===== config.mk =====
export PLATFORM = ihp-sg13g2
export DESIGN_NAME = writeback_arbiter
export DESIGN_NICKNAME = d
export VERILOG_FILES = /design/src/rtl/wb_pkg.sv /design/src/rtl/wb_fifo.sv /design/src/rtl/writeback_arbiter.sv
export SDC_FILE = /design/constraint.sdc
export NUM_CORES = 1
export LEC_CHECK = 0
export ABC_CLOCK_PERIOD_IN_PS = 1740
export BUFFER_PORTS_ARGS = -buffer_cell sg13g2_buf_2
export CAP_MARGIN = 10
export CORE_MARGIN = 25
export CORE_UTILIZATION = 40
export CTS_BUF_LIST = sg13g2_buf_16
export CTS_CLUSTER_DIAMETER = 60
export DETAILED_ROUTE_END_ITERATION = 7
export GPL_ROUTABILITY_DRIVEN = 0
export HOLD_SLACK_MARGIN = 0.03
export SLEW_MARGIN = 0
export SYNTH_ARGS = -nofsm -noshare
export SYNTH_HDL_FRONTEND = slang
export SYNTH_SLANG_ARGS = --single-unit

===== constraint.sdc =====
create_clock -name clk -period 1.74 [get_ports clk]
set_input_delay 0.087 -clock clk [delete_from_list [all_inputs] [get_ports clk]]
set_output_delay 0.087 -clock clk [all_outputs]
set_load 0.005 [all_outputs]

===== src/rtl/wb_pkg.sv =====
// Shared types and defaults for the register-file writeback arbiter.
package wb_pkg;
    localparam int REG_COUNT = 32;
    localparam int DEF_DEPTH = 4;
    localparam int DEF_CNT_W = 3;

    typedef struct packed {
        logic [4:0]  addr;
        logic [31:0] data;
    } wb_entry_t;
endpackage


===== src/rtl/wb_fifo.sv =====
// In-order result FIFO with two ordered push ports (0 before 1) and one pop.
module wb_fifo
    import wb_pkg::*;
#(
    parameter int DEPTH = DEF_DEPTH,
    localparam int AW = $clog2(DEPTH),
    localparam int CW = AW + 1
) (
    input  logic          clk,
    input  logic          reset,
    input  logic          push0,
    input  wb_entry_t     din0,
    input  logic          push1,
    input  wb_entry_t     din1,
    input  logic          pop,
    output wb_entry_t     head,
    output logic [CW-1:0] count
);
    wb_entry_t       mem [DEPTH];
    logic [AW-1:0]   rd, wr;

    // Caller never pushes beyond the free space, so pointers wrap without checks.
    always_ff @(posedge clk) begin
        if (push0) mem[wr] <= din0;
        if (push1) mem[wr + AW'(push0)] <= din1;
    end

    always_ff @(posedge clk) begin
        if (reset) begin
            rd    <= '0;
            wr    <= '0;
            count <= '0;
        end else begin
            wr    <= wr + AW'(push0) + AW'(push1);
            rd    <= rd + AW'(pop);
            count <= count + CW'(push0) + CW'(push1) - CW'(pop);
        end
    end

    assign head = mem[rd];
endmodule


===== src/rtl/writeback_arbiter.sv =====
// Two-producer writeback arbiter with pending-write scoreboard.
// Optional WB_BYPASS_EN: p0 skips the empty FIFO straight into the output registers.
module writeback_arbiter
    import wb_pkg::*;
#(
    parameter int DEPTH = DEF_DEPTH,
    parameter int CNT_W = DEF_CNT_W
) (
    input  logic        clk,
    input  logic        reset,
    input  logic        p0_valid,
    output logic        p0_ready,
    input  logic [4:0]  p0_addr,
    input  logic [31:0] p0_data,
    input  logic        p1_valid,
    output logic        p1_ready,
    input  logic [4:0]  p1_addr,
    input  logic [31:0] p1_data,
    input  logic        reserve_valid,
    input  logic [4:0]  reserve_addr,
    output logic        reserve_ready,
    input  logic [4:0]  query_addr0,
    input  logic [4:0]  query_addr1,
    output logic        busy0,
    output logic        busy1,
    output logic        regwe,
    output logic [4:0]  writeaddr,
    output logic [31:0] writedata
);
    localparam int CW = $clog2(DEPTH) + 1;

    logic [CW-1:0]    count, free;
    wb_entry_t        head, e0, e1;
    logic             p0_take, p1_take, byp, pop;
    logic [CNT_W-1:0] cnt [REG_COUNT];
    logic             inc_hit;

    // Readiness looks only at registered occupancy; a same-cycle pop gives no credit.
    assign free     = CW'(DEPTH) - count;
    assign p0_ready = !reset && (free >= CW'(1));
    assign p1_ready = !reset && (p0_valid ? (free >= CW'(2)) : (free >= CW'(1)));

    assign p0_take = p0_valid && p0_ready && (p0_addr != 5'd0);
    assign p1_take = p1_valid && p1_ready && (p1_addr != 5'd0);
    assign e0      = '{addr: p0_addr, data: p0_data};
    assign e1      = '{addr: p1_addr, data: p1_data};
    assign pop     = (count != '0);

`ifdef WB_BYPASS_EN
    assign byp = p0_take && (count == '0);
`else
    assign byp = 1'b0;
`endif

    wb_fifo #(.DEPTH(DEPTH)) u_fifo (
        .clk   (clk),
        .reset (reset),
        .push0 (p0_take && !byp),
        .din0  (e0),
        .push1 (p1_take),
        .din1  (e1),
        .pop   (pop),
        .head  (head),
        .count (count)
    );

    always_ff @(posedge clk) begin
        if (reset) begin
            regwe     <= 1'b0;
            writeaddr <= '0;
            writedata <= '0;
        end else if (byp) begin
            regwe     <= 1'b1;
            writeaddr <= p0_addr;
            writedata <= p0_data;
        end else if (pop) begin
            regwe     <= 1'b1;
            writeaddr <= head.addr;
            writedata <= head.data;
        end else begin
            regwe     <= 1'b0;
        end
    end

    assign reserve_ready = !reset && ((reserve_addr == 5'd0) || (cnt[reserve_addr] != '1));
    assign inc_hit       = reserve_valid && reserve_ready && (reserve_addr != 5'd0);

    // cnt[0] is never touched outside reset, so x0 always reads as idle.
    always_ff @(posedge clk) begin
        if (reset) begin
            for (int i = 0; i < REG_COUNT; i++) cnt[i] <= '0;
        end else begin
            for (int i = 1; i < REG_COUNT; i++) begin
                if (inc_hit && reserve_addr == 5'(i) && !(regwe && writeaddr == 5'(i)))
                    cnt[i] <= cnt[i] + CNT_W'(1);
                else if (regwe && writeaddr == 5'(i) && !(inc_hit && reserve_addr == 5'(i))
                         && cnt[i] != '0)
                    cnt[i] <= cnt[i] - CNT_W'(1);
            end
        end
    end

    assign busy0 = !reset && (query_addr0 != 5'd0) && (cnt[query_addr0] != '0);
    assign busy1 = !reset && (query_addr1 != 5'd0) && (cnt[query_addr1] != '0);
endmodule


==> impl_summary.md, run 1 <==
Status
The flow ran to the end, and the final reports show no timing, DRC or antenna violations.

Pwr
In this run the power density over the cells is 544.7 nW/um^2. The total power is 22.23 mW. The static leakage is 2875 nW. The peak ir drop on the vdd network is 11.50 mV.

Placed design
Counting tap cells, the placed design contains a total of 2602 instances. The detailed placer's ending HPWL is 61080 microns. The post-placement cell area is 36260 sq um. During placement, the flow inserted port buffers numbering 136.

At the placement stage, the worst setup path has a slack of -0.1544 ns.

Drt
After detailed routing, the average wire length per cell comes to 28.10 microns. The pre-antenna-repair detailed-routing pass consisted of 7 iterations. After the first detailed-routing iteration, the DRC count stood at 1197. The detail route stage leaves a number of antenna-violating nets equal to 0. After detailed routing, the number of remaining DRC violations is 0. The number of vias per cell is 6.204. The total length of routed wires is 78310 microns.

The routed via count is 17291.

Finish
The fraction of layout instances using a drive strength above 1 is 12.77%. The finished cells cover 40810 sq um. The layout-stage area growth over the synthesis result is 22.03%. The number of antenna cells inserted is 0. The sequential cells in the finished layout cover a total of 14030 sq um.

In the final layout, the multi-input gates occupy 16190 sq um. After the last flow step, the layout net total stands at 2856. The final standard cell count with taps included and fillers excluded is 2787. Fill cells in the final layout number 4783.

Synthesis
Each instance of the synthesized netlist takes up on average 15.43 sq um. The post-synthesis cell area is 33440 sq um. After synthesis, the largest family of logic cells by area is simple AND/OR/NAND/NOR gates.

Summing the areas of all compound-gate instances in the mapped netlist gives 13.63% of the synthesized area. Summing the areas of all and, or, nand and nor instances in the mapped netlist gives 25.14% of the synthesized area. The area share of the largest cell type after synthesis is 41.90%. The share of the yosys chip area belonging to registers is 41.90%. By area the synthesized netlist is led by sg13g2_dfrbpq_1 (42%), sg13g2_nand2_1 (7.8%), sg13g2_mux4_1 (6.5%). The count of yosys warnings during synthesis is 1. The commonest cells after synthesis are sg13g2_nand2_1 (358), sg13g2_dfrbpq_1 (286), sg13g2_o21ai_1 (170), sg13g2_nor2_1 (152), sg13g2_a22oi_1 (134). The flip-flop and latch count after synthesis is 286.

The portion of synthesized area spent on multiplexers is 9.100%. Among all flip-flop cells after synthesis, the most frequent one is sg13g2_dfrbpq_1. The library cell with the highest instance count after synthesis is sg13g2_nand2_1. The distinct cell type count after synthesis is 41. Of the total synthesized cell area, the portion taken by XOR and XNOR cells is 0.3473%. Synthesis produced 2167 cells. The cell accounting for the most synthesized area is sg13g2_dfrbpq_1.

Clocking
Counting along the longest clock path gives a buffer depth of 3. The clock net in this run drives a total of 286 sinks. The register clock-pin slew on the reported worst setup and hold paths is 0.02 ns. The later pin in the worst-skew pair is clocked with a latency of 0.28 ns.

The number of buffers created by CTS is 56. The H-tree was split into 3 levels. The cell at the root of the clock tree is sg13g2_buf_16.

TritonCTS built the clock tree.

GRT
The largest net degree at the start of global routing is 9. The sum of overflow across all layers after global routing is 0. The number of global-route vias before repair is 17022. The fraction of Metal4 tracks used by global routing is 0.3204%. The number of antenna violations at the first check in global routing is 0. The global-route wire length before repair is 118800 microns. The Metal3 global-route usage is 13.60%. After global routing, the most crowded layer is Metal2. The Metal2 track demand over resource is 21.30%.

The global routing usage summed across all routing layers is 8.610%.

Worst hold path
The worst hold path stage count is 3. The worst hold path terminates at u_fifo.mem[2][36]$_DFFE_PP_. In this run the most critical hold path is launched from p1_addr[4]. The tightest min-delay check is of the in2reg type.

Timing
The number of max-slew violations in the final report is 0. Across all setup checks in the final design, the least slack found is 0.08965 ns. The total setup violations reported at the end of the flow is 0.

For this run, the top clock speed supported by timing is 605.9 MHz. The hold violation count in the final report is 0. After layout, the minimum clock period comes to 1.650 ns. In the finished design, the share of the clock period the worst path needs comes to 94.85%. Setup repair after global routing could not meet its margin everywhere.

At the pin with the least slew margin, the transition time is 0.4173 ns. The number of max-fanout violations in the final report was 0. On the final layout, the worst clock skew is 0.006463 ns. In this run the tightest slew margin relative to its limit is 83.36%.

Run
The tool flagged a number of max-cap violations equal to 0.

Critical path
The origin of the critical flop-to-flop path is cnt[25][1]$_SDFFCE_PP0P_. The slowest cell on the critical path is sg13g2_a221oi_1. The arrival time of data at the critical path endpoint is 1.79 ns. STA classifies the critical path endpoint as a flip-flop. For the worst setup path, the data required time is 1.88 ns. STA classifies the critical path startpoint as a flip-flop. On the worst path, the slowest cell contributes a delay of 0.22 ns. The highest net fanout along the worst path is 7. The register-to-register setup slack is 0.09 ns. For the worst flop-to-flop path, the logic depth is 10.

The classification of the worst setup path is reg2reg. The endpoint of the worst register-to-register path is cnt[30][1]$_SDFFCE_PP0P_. Traced cell by cell, the critical path runs through and2_1, a221oi_1, nor4_2, nand3_1, buf_4, buf_1, nand4_1, buf_4, mux2_1, nand4_1.

Die
The floorplan die width is 339.2 microns. The number of I/O pins is 137. The number of placement rows is 76.

The core region is 82870 sq um. The overall die height is 339.2 microns. The effective utilization at floorplan is 40.35%. The area enclosed by the die boundary is 115000 sq um. For this floorplan the total number of well-tap instances is 0.
## worst max-delay path: cells and delay by family, from the launching register on
kind	cells	cell delay [ns]
compound gates	1	0.22
buf+inv	3	0.37
flops	1	0.21
mux	1	0.14
simple gates	5	0.56
## cell type report
type,count,share of cell area (%)
inverter,62,0.8580
tie,286,5.086
multi-input combinational,1541,39.66
clock buffer,62,6.891
clock inverter,21,0.4401
timing repair buffer,529,12.69
sequential,286,34.37
## routing by layer
metal   wire length, microns  vias to the layer above
Metal2                 39860                     7919
Metal5                    90                        -
Metal1                     -                     8707
Metal3                 34250                      653
Metal4                  4113                       12
## sequential cells by signal (all words and copies together) (netlist names)
signal and flops:
cnt 93, regwe 1, u_fifo.count 3, u_fifo.mem 148, u_fifo.rd 2, u_fifo.wr 2, writeaddr 5, writedata 32
## kinds of logic after synthesis
logic type	count (synthesis)
AND/OR/NAND/NOR	966
multiplexers	105
XOR/XNOR	8
flip-flops	286
AO/OA/AOI/OAI	462
buffers and inverters	339
other	1
## worst max path at each step
stage                     cells past startpoint  slack [ns]                       end                startpoint
after CTS                                     9       0.006      cnt[17][1]$_DFFE_PP_  cnt[25][1]$_SDFFCE_PP0P_
after global routing                         12       -0.02   cnt[4][0]$_SDFFCE_PN0P_  cnt[11][0]$_SDFFCE_PN0P_
after global placement                       13       -0.11  cnt[23][0]$_SDFFCE_PP0P_           reserve_addr[0]
after floorplan                              13        0.25  cnt[15][1]$_SDFFCE_PN0P_  cnt[10][1]$_SDFFCE_PN0P_
after detailed placement                     14       -0.15  cnt[23][0]$_SDFFCE_PP0P_           reserve_addr[0]
final                                        10        0.09  cnt[30][1]$_SDFFCE_PP0P_  cnt[25][1]$_SDFFCE_PP0P_
## cells in the final DEF (no fill, tap or decap), types with 25 or more instances in the layout
master | Yosys | layout
sg13g2_mux4_1 | 57 | 57
sg13g2_dlygate4sd3_1 | 0 | 75
sg13g2_nand2b_1 | 70 | 70
sg13g2_tiehi | 1 | 286
sg13g2_nor2b_1 | 36 | 36
sg13g2_buf_16 | 3 | 62
sg13g2_a22oi_1 | 134 | 134
sg13g2_a21oi_1 | 128 | 128
sg13g2_or2_1 | 25 | 25
sg13g2_nand2_1 | 358 | 357
sg13g2_dfrbpq_1 | 286 | 277
sg13g2_buf_2 | 88 | 190
sg13g2_nand4_1 | 56 | 56
sg13g2_nand3_1 | 62 | 62
sg13g2_nor2_1 | 152 | 150
sg13g2_nor3_1 | 58 | 52
sg13g2_buf_1 | 131 | 238
sg13g2_mux2_1 | 48 | 48
sg13g2_and2_1 | 35 | 34
sg13g2_inv_1 | 59 | 62
sg13g2_o21ai_1 | 170 | 170
## through the flow
step | util [%] | hold slack [ns] | TNS [ns]
floorplan | - | 0.2099 | 0
global placement | 43.75 | 0.2745 | -1.007
detailed placement | 43.75 | 0.2785 | -2.205
CTS | 48.87 | 0.04160 | 0
global route | 49.24 | 0.05419 | -0.03424
finish | 49.24 | 0.08662 | 0
## what timing repair did
item                                   in CTS  in global routing
endpoints found under the hold margin     130                  0
gates resized for setup                     1                 29
setup endpoints to repair                  11                109
pin swaps                                   2                 18
hold buffers                               75                  0
setup buffers                               3                 25
## report_power, final
part	internal (mW)	switching (mW)
Clock	5.25	2.42
Combinational	1.38	1.51
Sequential	11.1	0.595
Total	17.7	4.52
Note: power is estimated with default switching activity, not from simulation.
==> inputs of run 2 (changes only) <==
MAX_ROUTING_LAYER = Metal4   (was default)
SYNTH_HIERARCHICAL = 1   (was default)
==> impl_summary.md, run 2 <==
Die
The area enclosed by the die boundary is 116500 sq um (+1.3%). The floorplan die width is 341.4 microns (+0.66%). The inserted tap cell count is 0 (unchanged).

The core footprint is 83560 sq um (+0.83%). The overall die height is 341.4 microns (+0.66%). The number of placement rows is 76 (unchanged).

The number of I/O pins is 137 (unchanged). The effective utilization at floorplan is 40.64% (+0.29 points).

Timing
The hold violation count in the final report is 0 (unchanged). The clock period minus worst slack was 1.683 ns (+0.03243 ns). Setup repair after global routing could not meet its margin everywhere. The maximum frequency from static timing analysis was 594.3 MHz (-1.9%).

The total setup violations reported at the end of the flow is 0 (unchanged). The post-route clock period utilization was 96.71% (+1.9 points). The sum of negative setup slack came to 0 ns (unchanged). The post-route clock skew is 0.008637 ns (+0.002175 ns). The transition at the pin with the smallest max-transition slack came to 0.3455 ns (-0.07180 ns). The number of max-fanout violations in the final report was 0 (unchanged). The tightest slew margin relative to the limit is 86.22% (+2.9 points). The number of max-slew violations in the final report is 0 (unchanged).

Synthesis
The fraction of the mapped netlist area in compound gates was 12.43% (-1.2 points). In the synthesized netlist the dominant register cell turns out to be sg13g2_dfrbpq_1. The count of yosys warnings during synthesis was 4 (+3). The post-synthesis cell area is 33960 sq um (+1.6%). The share of synthesized area spent on multiplexers is 11.67% (+2.6 points). The share of the synthesized netlist area taken by xor and xnor gates is 0.4702% (+0.12 points). The dominant combinational cell family by area after synthesis is simple AND/OR/NAND/NOR gates. Summed over all instances, the cell type with the most area after synthesis is sg13g2_dfrbpq_1. The average footprint of a synthesized cell is 15.45 sq um (+0.12%).

The cell count after synthesis was 2198 (+1.4%). The area share of the largest cell type after synthesis is 41.26% (-0.64 points). The commonest cells after synthesis are sg13g2_nand2_1 (319), sg13g2_dfrbpq_1 (286), sg13g2_o21ai_1 (199), sg13g2_nor2_1 (147), sg13g2_inv_1 (140).

Yosys attributes the largest share of cell area to sg13g2_dfrbpq_1 (41%), sg13g2_mux4_1 (8.4%), sg13g2_nand2_1 (6.8%). Among all cell types in the netlist, the one instantiated most often is sg13g2_nand2_1. The distinct cell type count after synthesis is 39 (-4.9%).

The share of the yosys chip area belonging to registers is 41.26% (-0.64 points). The share of synthesized cell area in and, or, nand and nor gates is 25.17% (about the same). The flip-flop and latch count after synthesis was 286 (unchanged).

Critical path
The endpoint identified for the worst register-to-register timing path is cnt[8][1]$_SDFFCE_PN0P_. The critical path buffer and inverter count is 5 (+2). The critical path goes through dlygate4sd3_1, buf_2, nor4_1, nand2b_1, and3_2, buf_2, o21ai_1, a21o_1, buf_8, buf_1, nand2_1, o21ai_1. The total stage count of the critical path came to 12 (+2). The longest individual stage delay on the worst path was 0.39 ns (+0.17 ns). The depth of the worst register-to-register path came to 7 (-3). The required time of the worst setup path is 1.88 ns (about the same). The register-to-register setup slack is 0.07 ns (-0.02 ns). STA classifies the critical path endpoint as a flip-flop. STA classifies the critical path startpoint as an input port.

The slowest cell on the critical path is sg13g2_dlygate4sd3_1. The arrival time of data at the critical path endpoint is 1.83 ns (+0.04 ns). The highest net fanout along the worst path is 7 (unchanged). The worst setup path is of the in2reg kind.

The origin of the critical flop-to-flop path is cnt[9][0]$_SDFFCE_PN0P_. The kind of cell with the highest combined delay along the critical path is buffers and inverters.

Drt
The routed via count is 17760 (+2.7%). The total length of routed wires is 82220 microns (+5.0%). The length of routed Metal4 wiring is 4429 microns (+7.7%). The length of routed Metal3 wiring is 34480 microns (+0.69%). The violation count after the first detailed-route iteration came to 1070 (-11%). The count of unresolved DRC violations after routing was 0 (unchanged).

The number of routed nets with antenna violations is 0 (unchanged). The number of vias per cell is 6.212 (+0.13%). The per-cell routed wire length is 28.76 microns (+2.3%).

The length of routed wiring on Metal2 is 43310 microns (+8.6%). The length of the first detailed-routing pass in iterations is 5 (-2).

Run
The count of maximum capacitance violations is 0 (unchanged).

Pwr
The static leakage was 2862 nW (-0.45%). The power density of the placed cells came to 612.1 nW/um^2 (+12%). The total power came to 25.68 mW (+16%). The peak ir drop on the vdd network is 9.435 mV (-18%).

Clocking
The clock tree from TritonCTS is done. The insertion delay of the later-clocked pin in the worst-skew pair came to 0.28 ns (about the same). The number of sinks driven by the clock tree is 286 (unchanged).

The maximum buffer depth of the clock tree was 3 (unchanged). The maximum level of the CTS H-tree is 3 (unchanged). The register clock-pin slew on the reported worst setup and hold paths is 0.02 ns (about the same). The tree is rooted in a sg13g2_buf_16. The number of buffers created by CTS was 53 (-5.4%).

GRT
The number of antenna violations at the first check in global routing was 0 (unchanged). The largest net degree at the start of global routing is 9 (unchanged). The global-route wire length before repair is 125400 microns (+5.5%). The number of global-route vias before repair is 17634 (+3.6%). The sum of overflow across all layers after global routing is 0 (unchanged). The global routing usage summed across all routing layers is 12.46% (+3.8 points).

Finish
The number of flip-flops under the largest register name is 148 (unchanged). The largest registers in the layout are u_fifo/mem x148, cnt x93, writedata x32. The fraction of layout instances using a drive strength above 1 is 12.66% (-0.11 points). The number of antenna cells inserted came to 0 (unchanged). Compared with the post-synthesis result, the final layout area differs by 23.51%. In the layout the commonest cells are sg13g2_nand2_1 (318), sg13g2_tiehi (286), sg13g2_dfrbpq_1 (271). The final-stage net count is 2927 (+2.5%). Leaving out fill and tap cells, the most frequent cell in the layout is sg13g2_nand2_1.

Counting flops per register, the top entry is u_fifo/mem. The final design instance area without fill is 41950 sq um (+2.8%).

Placed design
The detailed placer's ending HPWL is 64540 microns (+5.7%). The count of input and output buffers came to 136 (unchanged). The post-placement cell area came to 37700 sq um (+4.0%).

Worst hold path
The path with the worst hold slack has its endpoint at u_fifo/mem[0][33]$_DFFE_PP_. The startpoint of the lowest-slack hold path is p1_addr[1]. The class of the tightest hold or removal check is in2reg. The worst hold path stage count was 3 (unchanged).

Status
The run finished with clean final reports.
-- run 2: logic make-up (layout without fill, tap and decap cells) --
group                  count (synthesis)  after routing
other                                  2            286
AND/OR/NAND/NOR                      987            987
flip-flops                           286            286
AO/OA/AOI/OAI                        427            427
XOR/XNOR                              11             11
multiplexers                         136            136
buffers and inverters                349            726
-- run 2: power by group --
| part | switching, mW | total, mW | internal [mW] |
|---|---|---|---|
| sequential | 0.820 | 12.7 | 11.9 |
| combinational | 3.04 | 5.70 | 2.66 |
| clock | 2.36 | 7.28 | 4.92 |
-- run 2: how the worst max path moves through the flow --
stage / startpoint / slack, ns / to
final: p0_addr[3] / 0.06 / u_fifo/mem[1][4]$_DFFE_PP_
after global routing: p0_addr[3] / -0.01 / u_fifo/mem[3][5]$_DFFE_PP_
after CTS: u_fifo/count[1]$_SDFF_PP0_ / 0.0007 / u_fifo/mem[2][27]$_DFFE_PP_
after detailed placement: reserve_addr[1] / -0.13 / cnt[31][0]$_SDFFCE_PP0P_
after global placement: reserve_addr[1] / -0.08 / cnt[31][0]$_SDFFCE_PP0P_
after floorplan: cnt[7][1]$_SDFFCE_PN0P_ / 0.20 / cnt[8][0]$_SDFFCE_PN0P_
-- run 2: per-layer routing --
layer	vias to the layer above	GRT usage [%]	part of all wire, %
Metal4	0	0.4165	5.4
Metal2	8155	22.94	53
Metal1	8941	-	-
Metal3	664	13.70	42
Metal5	-	-	0
-- run 2: layout make-up --
| type | instances | area [sq um] |
|---|---|---|
| flip-flops and latches | 286 | 14040 |
| clock inverters | 23 | 188.7 |
| repair buffers | 505 | 5253 |
| clock buffers | 58 | 2631 |
| tie cells | 286 | 2076 |
| fillers | 4763 | 41620 |
| inverters | 140 | 762.0 |
| multi-input cells | 1561 | 17000 |
-- run 2: through the flow --
stage	instances	hold WS [ns]	utilization, %	setup WS, ns
final	2859	0.07190	50.20	0.05722
after global routing	2859	0.05175	50.20	-0.01073
after CTS	2850	0.03358	49.90	0.0006914
after detailed placement	2697	0.2764	45.11	-0.1325
after global placement	2697	0.2699	45.11	-0.07790
after floorplan	2482	0.1826	-	0.1979
-- run 2: repair_timing --
action                                 CTS  global route
setup buffers                            1             9
endpoints found under the hold margin  116             0
setup endpoints to repair                3           148
pin swaps                                1            12
hold buffers                            71             0
resized for setup                        2            45
-- run 2: worst min-delay path: stages --
cell and delay [ns]:
sg13g2_buf_2 0.08, sg13g2_a22oi_1 0.08, sg13g2_o21ai_1 0.05
==> inputs of run 3 (changes only) <==
BUFFER_PORTS_ARGS = -buffer_cell sg13g2_buf_4   (was -buffer_cell sg13g2_buf_2)
CELL_PAD_IN_SITES_DETAIL_PLACEMENT = 1   (was default)
CELL_PAD_IN_SITES_GLOBAL_PLACEMENT = 1   (was default)
PLACE_DENSITY_LB_ADDON = 0.1   (was default)
==> impl_summary.md, run 3 (synthesis gave the netlist of run 2 again) <==
Status
The flow ran to the end, and the final reports show no timing, DRC or antenna violations.

Die
The inserted tap cell count came to 0 (unchanged). The overall die height is 341.4 microns (unchanged). The number of placement rows is 76 (unchanged). The floorplan die width is 341.4 microns (unchanged). The core footprint came to 83560 sq um (unchanged).

The number of I/O pins was 137 (unchanged). The area enclosed by the die boundary is 116500 sq um (unchanged). The effective utilization at floorplan is 40.64% (unchanged).

Timing
The number of max-slew violations in the final report is 0 (unchanged). The clock period minus worst slack was 1.659 ns (-0.02370 ns). The sum of negative setup slack came to 0 ns (unchanged). The post-route clock period utilization is 95.35% (-1.4 points). The total setup violations reported at the end of the flow came to 0 (unchanged).

The hold violation count in the final report is 0 (unchanged). The transition at the pin with the smallest max-transition slack is 0.4295 ns (+0.08398 ns). Setup repair after global routing could not meet its margin everywhere. The post-route clock skew is 0.008411 ns (-0.0002257 ns). The tightest slew margin relative to the limit is 82.87% (-3.3 points). The maximum frequency from static timing analysis was 602.7 MHz (+1.4%).

The final worst setup slack is 0.08092 ns (+0.02370 ns). The number of max-fanout violations in the final report was 0 (unchanged).

Finish
In the layout the commonest cells are sg13g2_nand2_1 (317), sg13g2_tiehi (286), sg13g2_dfrbpq_1 (266). The post-route core utilization is 52.12% (+1.9 points). The number of flip-flops under the largest register name is 148 (unchanged). The final-stage net count was 2999 (+2.5%). The final standard cell count with taps included and fillers excluded is 2937 (+2.7%). Compared with the post-synthesis result, the final layout area differs by 28.25%. In the final layout, the registers with the most flip-flops are u_fifo/mem x148, cnt x93, writedata x32. The fraction of layout instances using a drive strength above 1 is 13.72% (+1.1 points). The most common cell after layout, fill and taps aside is sg13g2_nand2_1.

The register with the most flip-flops is u_fifo/mem. The number of antenna cells inserted came to 0 (unchanged).

Drt
The number of routed nets with antenna violations is 0 (unchanged). The violation count after the first detailed-route iteration is 1065 (-0.47%). The count of unresolved DRC violations after routing came to 0 (unchanged). The total length of routed wires is 92200 microns (+12%). The routed via count is 17924 (+0.92%). The length of the first detailed-routing pass in iterations was 5 (unchanged). The number of vias per cell came to 6.103 (-1.8%). The length of routed wiring on Metal2 was 51770 microns (+20%). The length of routed Metal3 wiring is 37770 microns (+9.5%). The length of routed Metal4 wiring is 2663 microns (-40%). The per-cell routed wire length is 31.39 microns (+9.2%).

Pwr
The net switching share of the total power is 24.41% (+0.20 points). The portion of total power attributed to sequential cells is 47.9% (-1.5 points). The power share of the combinational group was 23.0% (+0.8 points). The switching power of the nets is 6.473 mW (+4.1%). The peak ir drop on the vdd network is 11.21 mV (+19%). The clock power share is 29.1% (+0.7 points).

The cell-internal power is 20.04 mW (+3.0%). The static leakage is 2507 nW (-12%). The total power is 26.52 mW (+3.3%). The power density of the placed cells came to 608.9 nW/um^2 (-0.53%).

Clocking
The maximum level of the CTS H-tree was 3 (unchanged). The number of buffers created by CTS is 56 (+5.7%). The insertion delay of the later-clocked pin in the worst-skew pair is 0.28 ns (about the same). The number of sinks driven by the clock tree came to 286 (unchanged).

TritonCTS built the clock tree. The register clock-pin slew on the reported worst setup and hold paths is 0.02 ns (about the same). The tree is rooted in a sg13g2_buf_16. The maximum buffer depth of the clock tree is 3 (unchanged).

Critical path
The type of origin of the critical path is an input port. The highest net fanout along the worst path is 8 (+1). The required time of the worst setup path is 1.88 ns (about the same). The kind of end point of the critical path is a flip-flop. The classification of the worst setup path is in2reg.

The arrival time of data at the critical path endpoint is 1.80 ns (-0.03 ns).

Worst hold path
The class of the tightest hold or removal check is in2reg.

Run
The count of maximum capacitance violations is 0 (unchanged).

Placed design
The detailed placer's ending HPWL is 73330 microns (+14%). The placed instance count was 2766 (+2.6%). The count of input and output buffers is 136 (unchanged). The worst slack after detailed placement is -0.1370 ns (-0.004509 ns).

GRT
The sum of overflow across all layers after global routing is 0 (unchanged). The global-route wire length before repair is 139600 microns (+11%). The largest net degree at the start of global routing is 9 (unchanged). The global routing usage summed across all routing layers is 14.00% (+1.5 points). The number of global-route vias before repair came to 18957 (+7.5%). The number of antenna violations at the first check in global routing is 0 (unchanged).
run 3: worst max-delay path: stages:
cell and delay (ns):
sg13g2_dlygate4sd3_1 0.37, sg13g2_buf_4 0.09, sg13g2_nor4_1 0.16, sg13g2_nand2b_1 0.11, sg13g2_and3_2 0.16, sg13g2_or3_1 0.17, sg13g2_a21oi_1 0.17, sg13g2_buf_4 0.19
sg13g2_buf_2 0.13, sg13g2_a22oi_1 0.10, sg13g2_o21ai_1 0.06
run 3: layer usage:
metal | up-vias | part of all wire [%] | global-route usage, %
Metal1 | 9110 | - | -
Metal4 | 0 | 2.9 | 0.1014
Metal5 | - | 0 | -
Metal2 | 8428 | 56 | 26.77
Metal3 | 386 | 41 | 14.88
run 3: what timing repair did:
item | in CTS | in global routing
gates resized for setup | 12 | 44
pin swaps | 3 | 9
setup endpoints to repair | 4 | 101
setup buffers | 3 | 7
endpoints found under the hold margin | 118 | 0
hold buffers | 72 | 0
run 3: area by class of cell:
class | instances | area [sq um]
Fill cell | 5684 | 40010
Clock buffer | 61 | 2767
Inverter | 140 | 762.0
Timing Repair Buffer | 574 | 6630
Clock inverter | 29 | 243.1
Tie cell | 286 | 2076
Sequential cell | 286 | 14050
Multi-Input combinational cell | 1561 | 17030
run 3: final timing paths:
path,from,to,slack (ns),cells after the start
min,p1_data[26],u_fifo/mem[0][26]$_DFFE_PP_,0.08,3
max,p0_addr[2],u_fifo/mem[0][19]$_DFFE_PP_,0.08,11
max reg2reg,cnt[7][2]$_SDFFCE_PN0P_,cnt[8][0]$_SDFFCE_PN0P_,0.08,8
min reg2reg,u_fifo/mem[3][18]$_DFFE_PP_,u_fifo/mem[3][18]$_DFFE_PP_,0.28,2
run 3: per-stage QoR:
stage / hold slack [ns] / area [sq um]
after floorplan: 0.1826 / 36020
after global placement: 0.2618 / 39110
after detailed placement: 0.2716 / 39110
after CTS: 0.03215 / 43350
after global routing: 0.03967 / 43560
final: 0.07761 / 43560
run 3: power groups by stage:
| stage | clock, mW | sequential, mW | combinational (mW) |
|---|---|---|---|
| 6_report | 7.71 | 12.7 | 6.10 |
| 5_1_grt | 8.05 | 12.9 | 6.77 |
| 4_1_cts | 7.77 | 12.7 | 6.16 |
| 3_5_place_dp | 0 | 12.8 | 6.00 |
| 3_3_place_gp | 0 | 12.7 | 5.88 |
| 2_1_floorplan | 0 | 12.4 | 3.82 |
